--- config.mk ---
export PLATFORM = asap7
export DESIGN_NAME = input_queue_route
export DESIGN_NICKNAME = d
export VERILOG_FILES = /design/src/rtl/input_queue_route.sv
export SDC_FILE = /design/constraint.sdc
export NUM_CORES = 1
export LEC_CHECK = 0
export CORE_ASPECT_RATIO = 1.2
export CORE_MARGIN = 3
export CORE_UTILIZATION = 35
export CORNER = BC
export DETAILED_ROUTE_END_ITERATION = 6
export DONT_BUFFER_PORTS = 1
export GPL_ROUTABILITY_DRIVEN = 0
export HOLD_SLACK_MARGIN = 6.0
export PLACE_DENSITY = 0.53
export SYNTH_ARGS = -nofsm -noshare
export SYNTH_HDL_FRONTEND = slang
export SYNTH_SLANG_ARGS = --single-unit
--- constraint.sdc ---
# times in ps, capacitances in fF
create_clock -name clk -period 320 [get_ports clk]
set_input_delay 16 -clock clk [delete_from_list [all_inputs] [get_ports clk]]
set_output_delay 16 -clock clk [all_outputs]
set_load 5 [all_outputs]
--- src/rtl/input_queue_route.sv ---
// input_queue_route: router input queue with dimension-order (X, then Y, then Z) route
// computation done at enqueue time.
//
// Ports:
//   clk        - sole clock, rising edge
//   rst        - asynchronous active-low reset (clears pointers and count only)
//   in_flit    - incoming flit; destination coordinates live in the low 3*COORD_W bits
//   in_valid   - in_flit is valid this cycle
//   in_ready   - queue accepts a flit this cycle (not full)
//   out_flit   - head flit, zero when empty
//   out_route  - head flit's output direction, zero (INJECT) when empty
//   out_valid  - head flit is valid
//   out_avail  - downstream switch slot is free; head is consumed when high with out_valid
module input_queue_route #(
  parameter int unsigned FLIT_SIZE    = 82,
  parameter int unsigned ROUTE_LEN    = 3,
  parameter int unsigned input_Q_size = 5,
  parameter int unsigned COORD_W      = 4,
  parameter int unsigned cur_x        = 0,
  parameter int unsigned cur_y        = 0,
  parameter int unsigned cur_z        = 0
) (
  input  logic                 clk,
  input  logic                 rst,
  input  logic [FLIT_SIZE-1:0] in_flit,
  input  logic                 in_valid,
  output logic                 in_ready,
  output logic [FLIT_SIZE-1:0] out_flit,
  output logic [ROUTE_LEN-1:0] out_route,
  output logic                 out_valid,
  input  logic                 out_avail
);

  localparam int unsigned PtrW = (input_Q_size > 1) ? $clog2(input_Q_size) : 1;
  localparam int unsigned CntW = $clog2(input_Q_size + 1);

  localparam logic [PtrW-1:0] LastPtr = PtrW'(input_Q_size - 1);
  localparam logic [CntW-1:0] Depth   = CntW'(input_Q_size);

  localparam logic [COORD_W-1:0] CurX = COORD_W'(cur_x);
  localparam logic [COORD_W-1:0] CurY = COORD_W'(cur_y);
  localparam logic [COORD_W-1:0] CurZ = COORD_W'(cur_z);

  localparam logic [ROUTE_LEN-1:0] RouteXPos  = ROUTE_LEN'(1);
  localparam logic [ROUTE_LEN-1:0] RouteYPos  = ROUTE_LEN'(2);
  localparam logic [ROUTE_LEN-1:0] RouteZPos  = ROUTE_LEN'(3);
  localparam logic [ROUTE_LEN-1:0] RouteXNeg  = ROUTE_LEN'(4);
  localparam logic [ROUTE_LEN-1:0] RouteYNeg  = ROUTE_LEN'(5);
  localparam logic [ROUTE_LEN-1:0] RouteZNeg  = ROUTE_LEN'(6);
  localparam logic [ROUTE_LEN-1:0] RouteEject = ROUTE_LEN'(7);

  logic [PtrW-1:0] rd_ptr_q, rd_ptr_d;
  logic [PtrW-1:0] wr_ptr_q, wr_ptr_d;
  logic [CntW-1:0] count_q, count_d;

  // Storage is deliberately not reset; validity is tracked by count_q alone.
  logic [FLIT_SIZE-1:0] flit_mem [input_Q_size];
  logic [ROUTE_LEN-1:0] route_mem[input_Q_size];

  logic [COORD_W-1:0]   dst_x, dst_y, dst_z;
  logic [ROUTE_LEN-1:0] in_route;
  logic                 push, pop;

  assign dst_x = in_flit[3*COORD_W-1:2*COORD_W];
  assign dst_y = in_flit[2*COORD_W-1:COORD_W];
  assign dst_z = in_flit[COORD_W-1:0];

  // Route is resolved on the incoming flit and stored alongside it, so the head's route
  // never depends on whatever is currently on in_flit.
  always_comb begin
    in_route = RouteEject;
    if (dst_x != CurX) begin
      in_route = (dst_x > CurX) ? RouteXPos : RouteXNeg;
    end else if (dst_y != CurY) begin
      in_route = (dst_y > CurY) ? RouteYPos : RouteYNeg;
    end else if (dst_z != CurZ) begin
      in_route = (dst_z > CurZ) ? RouteZPos : RouteZNeg;
    end
  end

  assign in_ready  = (count_q != Depth);
  assign out_valid = (count_q != '0);
  assign push      = in_valid && in_ready;
  assign pop       = out_valid && out_avail;

  always_comb begin
    rd_ptr_d = rd_ptr_q;
    wr_ptr_d = wr_ptr_q;
    count_d  = count_q;
    if (push) begin
      wr_ptr_d = (wr_ptr_q == LastPtr) ? '0 : wr_ptr_q + 1'b1;
    end
    if (pop) begin
      rd_ptr_d = (rd_ptr_q == LastPtr) ? '0 : rd_ptr_q + 1'b1;
    end
    unique case ({push, pop})
      2'b10:   count_d = count_q + 1'b1;
      2'b01:   count_d = count_q - 1'b1;
      default: count_d = count_q;
    endcase
  end

  always_ff @(posedge clk or negedge rst) begin
    if (!rst) begin
      rd_ptr_q <= '0;
      wr_ptr_q <= '0;
      count_q  <= '0;
    end else begin
      rd_ptr_q <= rd_ptr_d;
      wr_ptr_q <= wr_ptr_d;
      count_q  <= count_d;
    end
  end

  always_ff @(posedge clk) begin
    if (push) begin
      flit_mem[wr_ptr_q]  <= in_flit;
      route_mem[wr_ptr_q] <= in_route;
    end
  end

  always_comb begin
    out_flit  = '0;
    out_route = '0;
    if (out_valid) begin
      out_flit  = flit_mem[rd_ptr_q];
      out_route = route_mem[rd_ptr_q];
    end
  end

endmodule

==> results of run 1 <==
what timing repair did:
action,4_1_cts,5_1_grt
hold endpoints to repair,441,200
endpoints found under the setup margin,0,45
hold buffers,523,95
setup buffers,0,11
resized for setup,0,6
worst max-delay path, delay by kind of cell, from the launching register on:
kind	cells	cell delay, ps
AND/OR/NAND/NOR	1	22
AO/OA/AOI/OAI	2	118
buffers and inverters	1	31
flip-flops	1	52
registers in the layout, summed over array words and instances, names as in the netlist:
| signal | count |
|---|---|
| count_q | 3 |
| flit_mem | 410 |
| rd_ptr_q | 3 |
| route_mem | 15 |
| wr_ptr_q | 3 |
cell families (layout without fill, tap and decap cells):
kind of cell | Yosys count | count (layout) | synth area share (%)
other | 1 | 9 | 0.01484
AND/OR/NAND/NOR | 627 | 627 | 18.67
XOR/XNOR | 3 | 3 | 0.1632
buffers and inverters | 562 | 1130 | 10.52
AO/OA/AOI/OAI | 742 | 742 | 27.43
flip-flops | 434 | 434 | 43.20
metrics by stage:
step	hold WS, ps	TNS [ps]	std cells	setup slack, ps	area [µm²]
final	8.167	-1697	3236	-74.70	362.0
after global routing	6.140	-2675	3236	-87.40	362.0
after floorplan	-0.9035	0	2377	113.3	295.1
after CTS	-45.70	0	3121	1.973	351.2
after detailed placement	0.4576	0	2555	82.05	301.6
after global placement	0.4383	0	2555	85.22	301.6
cell type report:
class,instances,area (µm²)
clock buffer,35,10.18
clock inverter,8,1.341
fill,4073,466.7
inverter,349,15.29
multi-input combinational,1372,136.7
sequential,434,127.3
tap,291,8.486
tie,9,0.3937
timing repair buffer,738,62.34
worst paths after layout:
path,to,depth (start not counted)
max,out_flit[27],4
min,flit_mem[2][26]$_DFFE_PP_,6
max reg2reg,flit_mem[2][56]$_DFFE_PP_,7
min reg2reg,route_mem[1][1]$_DFFE_PP_,1
max in group asynchronous,wr_ptr_q[2]$_DFFE_PN0P_,8
min in group asynchronous,count_q[0]$_DFFE_PN0P_,8
placed cells by master, fill, tap and decap left out, types with 2 or more instances in the layout:
cell type	instances
AOI211x1	2
OR4x1	5
NAND2x1	132
BUFx3	40
OA211x2	211
AND2x2	4
OAI21x1	6
NOR2x2	3
BUFx6f	68
NAND2x2	2
AOI21x1	52
OR3x1	259
BUFx2	618
XNOR2x2	2
INVx1	348
BUFx8	4
OA21x2	171
DFFHQNx1	425
INVx3	4
NOR2x1	87
AND3x1	132
AO21x1	252
BUFx4f	3
AND5x1	2
BUFx12	4
TIEHIx1	9
AOI221x1	45
DFFASRHQNx1	9
BUFx24	6
BUFx16f	28
metal layers:
layer	global-route usage, %	share of wire [%]	up-vias
M1	-	-	9123
M2	17.25	38	13447
M3	16.91	50	1453
M4	2.255	9.5	191
M5	1.442	2.8	0
M6	0	0	0
M7	0	0	-
power by group through the flow:
| stage | Clock, mW | Sequential, mW | Combinational [mW] |
|---|---|---|---|
| after global placement | 0 | 4.65 | 6.67 |
| after CTS | 1.73 | 4.59 | 7.33 |
| final | 1.72 | 4.58 | 7.59 |
| after floorplan | 0 | 4.59 | 5.46 |
| after detailed placement | 0 | 4.66 | 6.71 |
| after global routing | 1.78 | 4.63 | 7.93 |
==> impl_metrics.yaml, run 1 <==
yosys:
  ys_ff_latch: 434
  yosys-top-cells-area: "DFFHQNx1 42%, OA211x2 8.3%, OR3x1 7.7%"
  synth.distinct_cells: 26
  syn_area_cell_um2: 0.1244
  async_set_or_reset_register_ratio_after_synthesis_pct: 2.074
  synth_largest_type_area_fraction_pct: 42.04
  synth_area_um2: 294.8
  yosys_warnings: 1
  post_synth_most_frequent_cells: "425 x DFFHQNx1, 349 x INVx1, 259 x OR3x1, 253 x AO21x1, 211 x OA211x2"
  yosysSeqAreaShare_pct: 43.20
  syn-instance-count: 2369
  yosys_most_used_dff: "DFFHQNx1"
  synth_area_leader_cell: "DFFHQNx1"
  count_leader_synth: "DFFHQNx1"
sta:
  final_hold_viol_count: 0
  fin_crit_ps: 394.7
  worst_slack_ps: -74.70
  finalCritPeriodShare_pct: 123.3
  worstMarginPinSlew_ps: 258.6
  setup_viol: 39
  fmaxAchievable_mhz: 2534
  finalClockSkew_ps: 7.876
  timing.max_slew.rel_slack_pct: 19.17
  timing.final.max_slew_violations: 0
  grt_setup_unrepaired: "yes"
placed_design:
  port_buffers: 0
  dp.final_hpwl_mm: 4.873
setup_path:
  path_cells: "BUFx24 > OA211x2 > OR3x1 > OA211x2"
  worstPathArrival_ps: 379
  critical_path.endpoint_type: "output pin"
  worstPathMaxFanout: 133
  critical_path.slowest_cell: "OA211x2"
  crit_path_start: "rd_ptr_q[0]$_DFFE_PN0P_"
  required_ps: 304
  timing.critical_path.from_type: "register"
  slowest_delay_ps: 82
  critical_path.reg2reg.startpoint: "count_q[0]$_DFFE_PN0P_"
  critPathMostFrequentCell: "OA211x2"
  reg2reg_slack_ps: 51
  path_class: "reg2out"
die:
  die_h_um: 37.79
  floorplan.core_area_um2: 828.7
  number_of_core_rows: 116
  floorplan.die_area_um2: 1228
  io_pins: 173
  chipWidth_um: 32.49
  initial_core_util_pct: 35.57
power_and_ir_drop:
  switching_share_pct: 37.47
  netSwitchingPower_mw: 5.205
  power.share.sequential_pct: 33.0
  power_density_nw_per_um2: 38370
  leakage_nw: 212.9
  clkPwrFrac_pct: 12.4
  vdd.ir_drop.worst_v: 0.01225
  finalPower_mw: 13.89
  internal_power_mw: 8.685
  combinational_group_share_of_total_power_pct: 54.7
route:
  drt_wl_total_mm: 8.735
  wl_m2_mm: 3.286
  drt-pass1-iter-count: 4
  drtIter0Drc: 514
  detail_route.drc_violations: 0
  routed-via-count: 24214
  wl_m3_mm: 4.379
  drt-wirelength-per-cell_um: 2.699
  drtAntennaViolNets: 0
  m4WireLength_um: 826
  drt-vias-per-instance: 7.483
min_path:
  timing.hold.worst.class: "in2reg"
  hold_start: "in_flit[26]"
finish:
  final_net_count: 3014
  post-route-util_pct: 43.69
  post_route_cells_drive_above_1_share_pct: 40.03
  areaGrowthSynthToFinish_pct: 22.81
  antenna_diodes: 0
grt:
  globalRouteOverflowTotal: 0
  grt_util_all_layers_pct: 7.864
  grt_first_pass_wirelength_mm: 12.46
  grt_max_degree: 182
  grt_pass1_vias: 21717
clock_tree:
  tritoncts: "done"
  number_of_cts_inserted_buffers: 24
  clkSlewWorstSetupHoldPaths_ps: 15
  clk-insertion-delay-late_ps: 74
  cts_max_path_buffers: 3
  clockRootBuffer: "BUFx8"
  htree_num_levels: 1
  clock_sinks: 434
run_status:
  outcome: "finished, violations left"
  violations_in_the_final_reports: "negative setup slack"
job:
  timing.max_cap.violations: 0
No activity file was read; power rests on OpenSTA's default activity.
==> inputs of run 2 (changes only) <==
--- a/config.mk
+++ b/config.mk
@@ -9,6 +9,7 @@
 export CORE_MARGIN = 3
 export CORE_UTILIZATION = 35
 export CORNER = BC
+export CTS_BUF_LIST = BUFx8_ASAP7_75t_R BUFx16f_ASAP7_75t_R
 export DETAILED_ROUTE_END_ITERATION = 6
 export DONT_BUFFER_PORTS = 1
 export GPL_ROUTABILITY_DRIVEN = 0
==> impl_metrics.yaml, run 2 (synthesis gave the netlist of run 1 again) <==
clock_tree:
  cts_max_path_buffers: 3
  htree_num_levels: 1
  number_of_cts_inserted_buffers: 24
  clkSlewWorstSetupHoldPaths_ps: 15
  clk-insertion-delay-late_ps: 74
  clockRootBuffer: "BUFx8"
  clock_sinks: 434
  tritoncts: "done"
setup_path:
  worstPathMaxFanout: 133
  timing.critical_path.from_type: "register"
  worst-r2r-cell-count: 7
  path_class: "reg2out"
  worstPathArrival_ps: 387
  critical_path.endpoint_type: "output pin"
  required_ps: 304
sta:
  worstMarginPinSlew_ps: 274.4
  worst_slack_ps: -82.62
  finalClockSkew_ps: 7.806
  setup_viol: 39
  grt_setup_unrepaired: "yes"
  fin_crit_ps: 402.6
  fmaxAchievable_mhz: 2484
  timing.setup.tns_ps: -1932
  timing.max_slew.rel_slack_pct: 14.25
  whs_ps: 8.001
  timing.final.max_slew_violations: 0
  finalCritPeriodShare_pct: 125.8
  final_hold_viol_count: 0
finish:
  finalNonFillerCells: 3255
  largest_reg_flops: 410
  top_regs: "flit_mem (410), route_mem (15)"
  post_route_cells_drive_above_1_share_pct: 40.45
  registers.top_by_ff_count: "flit_mem"
  most-common-layout-cells: "619 x BUFx2, 425 x DFFHQNx1, 348 x INVx1, 259 x OR3x1, 252 x AO21x1"
  post-route-util_pct: 43.97
  antenna_diodes: 0
  final_net_count: 3033
  areaGrowthSynthToFinish_pct: 23.61
  filler_cell_count: 4062
  leading_cell_type_in_the_layout_fill_and_taps_excluded: "BUFx2"
  finish.instance_area_um2: 364.4
power_and_ir_drop:
  internal_power_mw: 8.709
  combinational_group_share_of_total_power_pct: 55.6
  vdd.ir_drop.worst_v: 0.01224
  power_density_nw_per_um2: 38280
  clkPwrFrac_pct: 11.6
  switching_share_pct: 37.57
  finalPower_mw: 13.95
  netSwitchingPower_mw: 5.240
  power.share.sequential_pct: 32.8
  leakage_nw: 214.9
min_path:
  timing.hold.worst.class: "in2reg"
  worstHoldPathCells: 6
route:
  wl_m3_mm: 4.417
  drtAntennaViolNets: 0
  detail_route.drc_violations: 0
  drt-vias-per-instance: 7.478
  drtIter0Drc: 528
  drt_wl_total_mm: 8.787
  wl_m2_mm: 3.301
  routed-via-count: 24340
  drt-pass1-iter-count: 4
  drt-wirelength-per-cell_um: 2.700
  m4WireLength_um: 838
grt:
  grt_util_all_layers_pct: 7.870
  grt_first_pass_wirelength_mm: 12.47
  grt_max_degree: 182
  globalRouteOverflowTotal: 0
  grt_pass1_vias: 21622
placed_design:
  placement.setup.worst_slack_ps: 82.05
  postPlaceCellArea_um2: 301.6
  dp.final_hpwl_mm: 4.873
  placed_cells: 2555
  port_buffers: 0
run_status:
  outcome: "finished, violations left"
  violations_in_the_final_reports: "negative setup slack"
die:
  number_of_core_rows: 116
  floorplan.die_area_um2: 1228
  floorplan.core_area_um2: 828.7
  chipWidth_um: 32.49
  io_pins: 173
  die_h_um: 37.79
  initial_core_util_pct: 35.57
job:
  timing.max_cap.violations: 0
==> run 2: cell count changes in the layout (fill, tap and decap cells not counted), sizes merged <==
cell	delta
BUF	+15
INV	+4
==> run 2: repair_timing <==
action                                  in CTS  in global routing
endpoints found under the hold margin      441                217
endpoints found under the setup margin       0                 45
hold buffers                               521                 98
setup buffers                                0                 23
resized for setup                            0                 23
==> run 2: critical path, cell delays in order (launching register included) <==
cell and delay, ps:
DFFASRHQNx1 52, BUFx24 31, OA211x2 85, OR3x1 22, OA211x2 35
==> run 2: worst paths after layout <==
check	slack, ps	startpoint	to
min in group asynchronous	10	rst	count_q[0]$_DFFE_PN0P_
setup reg to reg	51	count_q[0]$_DFFE_PN0P_	flit_mem[2][56]$_DFFE_PP_
hold reg to reg	35	route_mem[1][1]$_DFFE_PP_	route_mem[1][1]$_DFFE_PP_
setup / recovery	-83	rd_ptr_q[0]$_DFFE_PN0P_	out_flit[27]
hold / removal	8	in_flit[37]	flit_mem[2][37]$_DFFE_PP_
max in group asynchronous	292	rst	count_q[1]$_DFFE_PN0P_
==> run 2: area by class of cell <==
class / instances / area [µm²] / area share, %
clock buffer: 31 / 9.069 / 2.489
clock inverter: 12 / 1.575 / 0.4321
inverter: 349 / 15.29 / 4.197
multi-input combinational: 1372 / 136.7 / 37.52
sequential: 434 / 127.3 / 34.95
tap: 291 / 8.486 / 2.329
tie: 9 / 0.3937 / 0.1080
timing repair buffer: 757 / 65.51 / 17.98
==> run 2: layer usage <==
layer  up-vias  global-route usage, %
M1        9161                      -
M2       13579                  17.30
M3        1416                  16.94
M4         182                  2.224
M5           2                  1.423
M6           0                      0
M7           -                      0
==> run 2: power by group through the flow <==
| stage | Combinational (mW) | Clock [mW] | Sequential, mW |
|---|---|---|---|
| after floorplan | 5.46 | 0 | 4.59 |
| after global placement | 6.67 | 0 | 4.65 |
| after detailed placement | 6.71 | 0 | 4.66 |
| after CTS | 7.34 | 1.63 | 4.59 |
| after global routing | 8.10 | 1.68 | 4.64 |
| final | 7.75 | 1.62 | 4.58 |
==> inputs of run 3 (changes only) <==
--- a/config.mk
+++ b/config.mk
@@ -7,14 +7,14 @@
 export LEC_CHECK = 0
 export CORE_ASPECT_RATIO = 1.2
 export CORE_MARGIN = 3
-export CORE_UTILIZATION = 35
+export CORE_UTILIZATION = 40
 export CORNER = BC
 export CTS_BUF_LIST = BUFx8_ASAP7_75t_R BUFx16f_ASAP7_75t_R
 export DETAILED_ROUTE_END_ITERATION = 6
 export DONT_BUFFER_PORTS = 1
 export GPL_ROUTABILITY_DRIVEN = 0
-export HOLD_SLACK_MARGIN = 6.0
-export PLACE_DENSITY = 0.53
+export HOLD_SLACK_MARGIN = 8.0
+export PLACE_DENSITY = 0.59
 export SYNTH_ARGS = -nofsm -noshare
 export SYNTH_HDL_FRONTEND = slang
 export SYNTH_SLANG_ARGS = --single-unit
==> impl_metrics.yaml, run 3 (synthesis gave the netlist of run 1 again) <==
sta:
  whs_ps: 7.817
  finalClockSkew_ps: 7.965
  timing.setup.tns_ps: 0
  finalCritPeriodShare_pct: 99.18
  fmaxAchievable_mhz: 3151
  timing.max_slew.rel_slack_pct: 26.21
  fin_crit_ps: 317.4
  final_hold_viol_count: 0
  worstMarginPinSlew_ps: 236.1
  setup_viol: 0
  timing.final.max_slew_violations: 0
route:
  drt-wirelength-per-cell_um: 2.627
  m4WireLength_um: 853
  drt-vias-per-instance: 7.632
  routed-via-count: 24276
  wl_m2_mm: 3.032
  detail_route.drc_violations: 0
  drtAntennaViolNets: 0
  wl_m3_mm: 4.239
  drt-pass1-iter-count: 5
  drt_wl_total_mm: 8.355
  drtIter0Drc: 559
finish:
  most-common-layout-cells: "637 x BUFx2, 425 x DFFHQNx1, 349 x INVx1, 259 x OR3x1, 252 x AO21x1"
  top_regs: "flit_mem (410), route_mem (15)"
  filler_cell_count: 3579
  final_net_count: 3031
  registers.top_by_ff_count: "flit_mem"
  leading_cell_type_in_the_layout_fill_and_taps_excluded: "BUFx2"
  antenna_diodes: 0
  post_route_cells_drive_above_1_share_pct: 40.36
  largest_reg_flops: 410
  areaGrowthSynthToFinish_pct: 21.61
  finalNonFillerCells: 3181
die:
  die_h_um: 35.74
  chipWidth_um: 30.78
  io_pins: 173
  floorplan.core_area_um2: 727.9
  number_of_core_rows: 109
  floorplan.die_area_um2: 1100
  initial_core_util_pct: 40.50
power_and_ir_drop:
  netSwitchingPower_mw: 5.136
  internal_power_mw: 8.499
  leakage_nw: 211.8
  clkPwrFrac_pct: 11.7
  power_density_nw_per_um2: 38030
  vdd.ir_drop.worst_v: 0.01060
  finalPower_mw: 13.63
  switching_share_pct: 37.66
  power.share.sequential_pct: 33.6
  combinational_group_share_of_total_power_pct: 54.7
setup_path:
  required_ps: 304
  path_cells: "BUFx6f > BUFx12f > OR3x1 > OA211x2 > AOI221x1 > BUFx6f"
  slowest_delay_ps: 49
  critPathMostFrequentCell: "BUFx6f"
  worstPathArrival_ps: 301
  worst-r2r-cell-count: 6
  worstPathMaxFanout: 40
  critical_path.reg2reg.startpoint: "count_q[0]$_DFFE_PN0P_"
  critical_path.endpoint_type: "output pin"
  path_class: "reg2out"
  rr_endpoint: "flit_mem[0][17]$_DFFE_PP_"
  reg2reg_slack_ps: 38
  timing.critical_path.from_type: "register"
  critical_path.slowest_cell: "DFFASRHQNx1"
clock_tree:
  post_cts.repair.setup_buffers: 0
  htree_num_levels: 1
  clk-insertion-delay-late_ps: 74
  number_of_cts_inserted_buffers: 24
  clockRootBuffer: "BUFx8"
  clkSlewWorstSetupHoldPaths_ps: 16
  tritoncts: "done"
  cts_max_path_buffers: 3
  clock_sinks: 434
min_path:
  timing.hold.worst.class: "in2reg"
  worstHoldEndpoint: "flit_mem[2][30]$_DFFE_PP_"
  worstHoldPathCells: 6
  hold_start: "in_flit[30]"
placed_design:
  placed_cells: 2497
  port_buffers: 0
  dp.final_hpwl_mm: 4.849
job:
  timing.max_cap.violations: 0
grt:
  grt_pass1_vias: 21769
  grt_first_pass_wirelength_mm: 12.24
  grt_util_all_layers_pct: 8.562
  grt_max_degree: 91
  globalRouteOverflowTotal: 0
run_status:
  outcome: "finished clean"
-- run 3: cell types whose count changed in the layout (fill, tap and decap cells not counted), sizes merged --
| cell | before | now |
|---|---|---|
| BUF | 788 | 787 |
| CKINVDC | 2 | 1 |
| INV | 359 | 360 |
-- run 3: area by class of cell --
type	count	area, µm²	share of cell area (%)
Multi-Input combinational cell	1372	136.7	38.12
Tie cell	9	0.3937	0.1098
Clock buffer	32	9.244	2.578
Inverter	349	15.32	4.274
Clock inverter	12	1.035	0.2887
Sequential cell	434	127.3	35.52
Timing Repair Buffer	755	62.15	17.34
Tap cell	218	6.357	1.773
-- run 3: power groups by stage --
stage	Sequential, mW	Combinational [mW]	Clock (mW)
6_report	4.59	7.46	1.59
5_1_grt	4.64	7.77	1.65
4_1_cts	4.59	7.34	1.60
3_5_place_dp	4.66	6.70	0
3_3_place_gp	4.65	6.67	0
2_1_floorplan	4.59	5.46	0
-- run 3: metrics by stage --
step	util, %	cell area [µm²]	setup slack, ps
after floorplan	-	295.1	113.3
after global placement	41.30	300.6	56.29
after detailed placement	41.30	300.6	54.24
after CTS	47.86	348.3	0.6627
after global routing	49.25	358.5	-0.2600
final	49.25	358.5	2.637
-- run 3: worst max path at each step --
| stage | from | end | slack [ps] | depth (start not counted) |
|---|---|---|---|---|
| final | rd_ptr_q[1]$_DFFE_PN0P_ | out_flit[44] | 3 | 6 |
| after global routing | rd_ptr_q[1]$_DFFE_PN0P_ | out_flit[40] | -0.3 | 6 |
| after CTS | rd_ptr_q[0]$_DFFE_PN0P_ | out_flit[72] | 0.7 | 5 |
| after detailed placement | count_q[0]$_DFFE_PN0P_ | flit_mem[0][14]$_DFFE_PP_ | 54 | 5 |
| after global placement | count_q[0]$_DFFE_PN0P_ | flit_mem[0][15]$_DFFE_PP_ | 56 | 5 |
| after floorplan | count_q[0]$_DFFE_PN0P_ | flit_mem[2][23]$_DFFE_PP_ | 113 | 6 |
-- run 3: worst max-delay path: cells and delay by family (launching register included) --
kind | cells | cell delay, ps
buffers and inverters | 3 | 73
flip-flops | 1 | 49
AO/OA/AOI/OAI | 2 | 42
AND/OR/NAND/NOR | 1 | 26
-- run 3: repair_timing --
item / CTS / global route
setup endpoints to repair: 42 / 63
gates cloned: 0 / 3
hold buffers: 512 / 125
gates resized for setup: 5 / 21
pin swaps: 0 / 2
endpoints found under the hold margin: 440 / 258
-- run 3: per-layer routing --
metal	up-vias	share of wire (%)	track usage, %
M7	-	0	0
M4	193	10	2.126
M1	9158	-	-
M3	1538	51	18.75
M6	0	0	0
M5	0	2.7	1.488
M2	13387	36	18.74
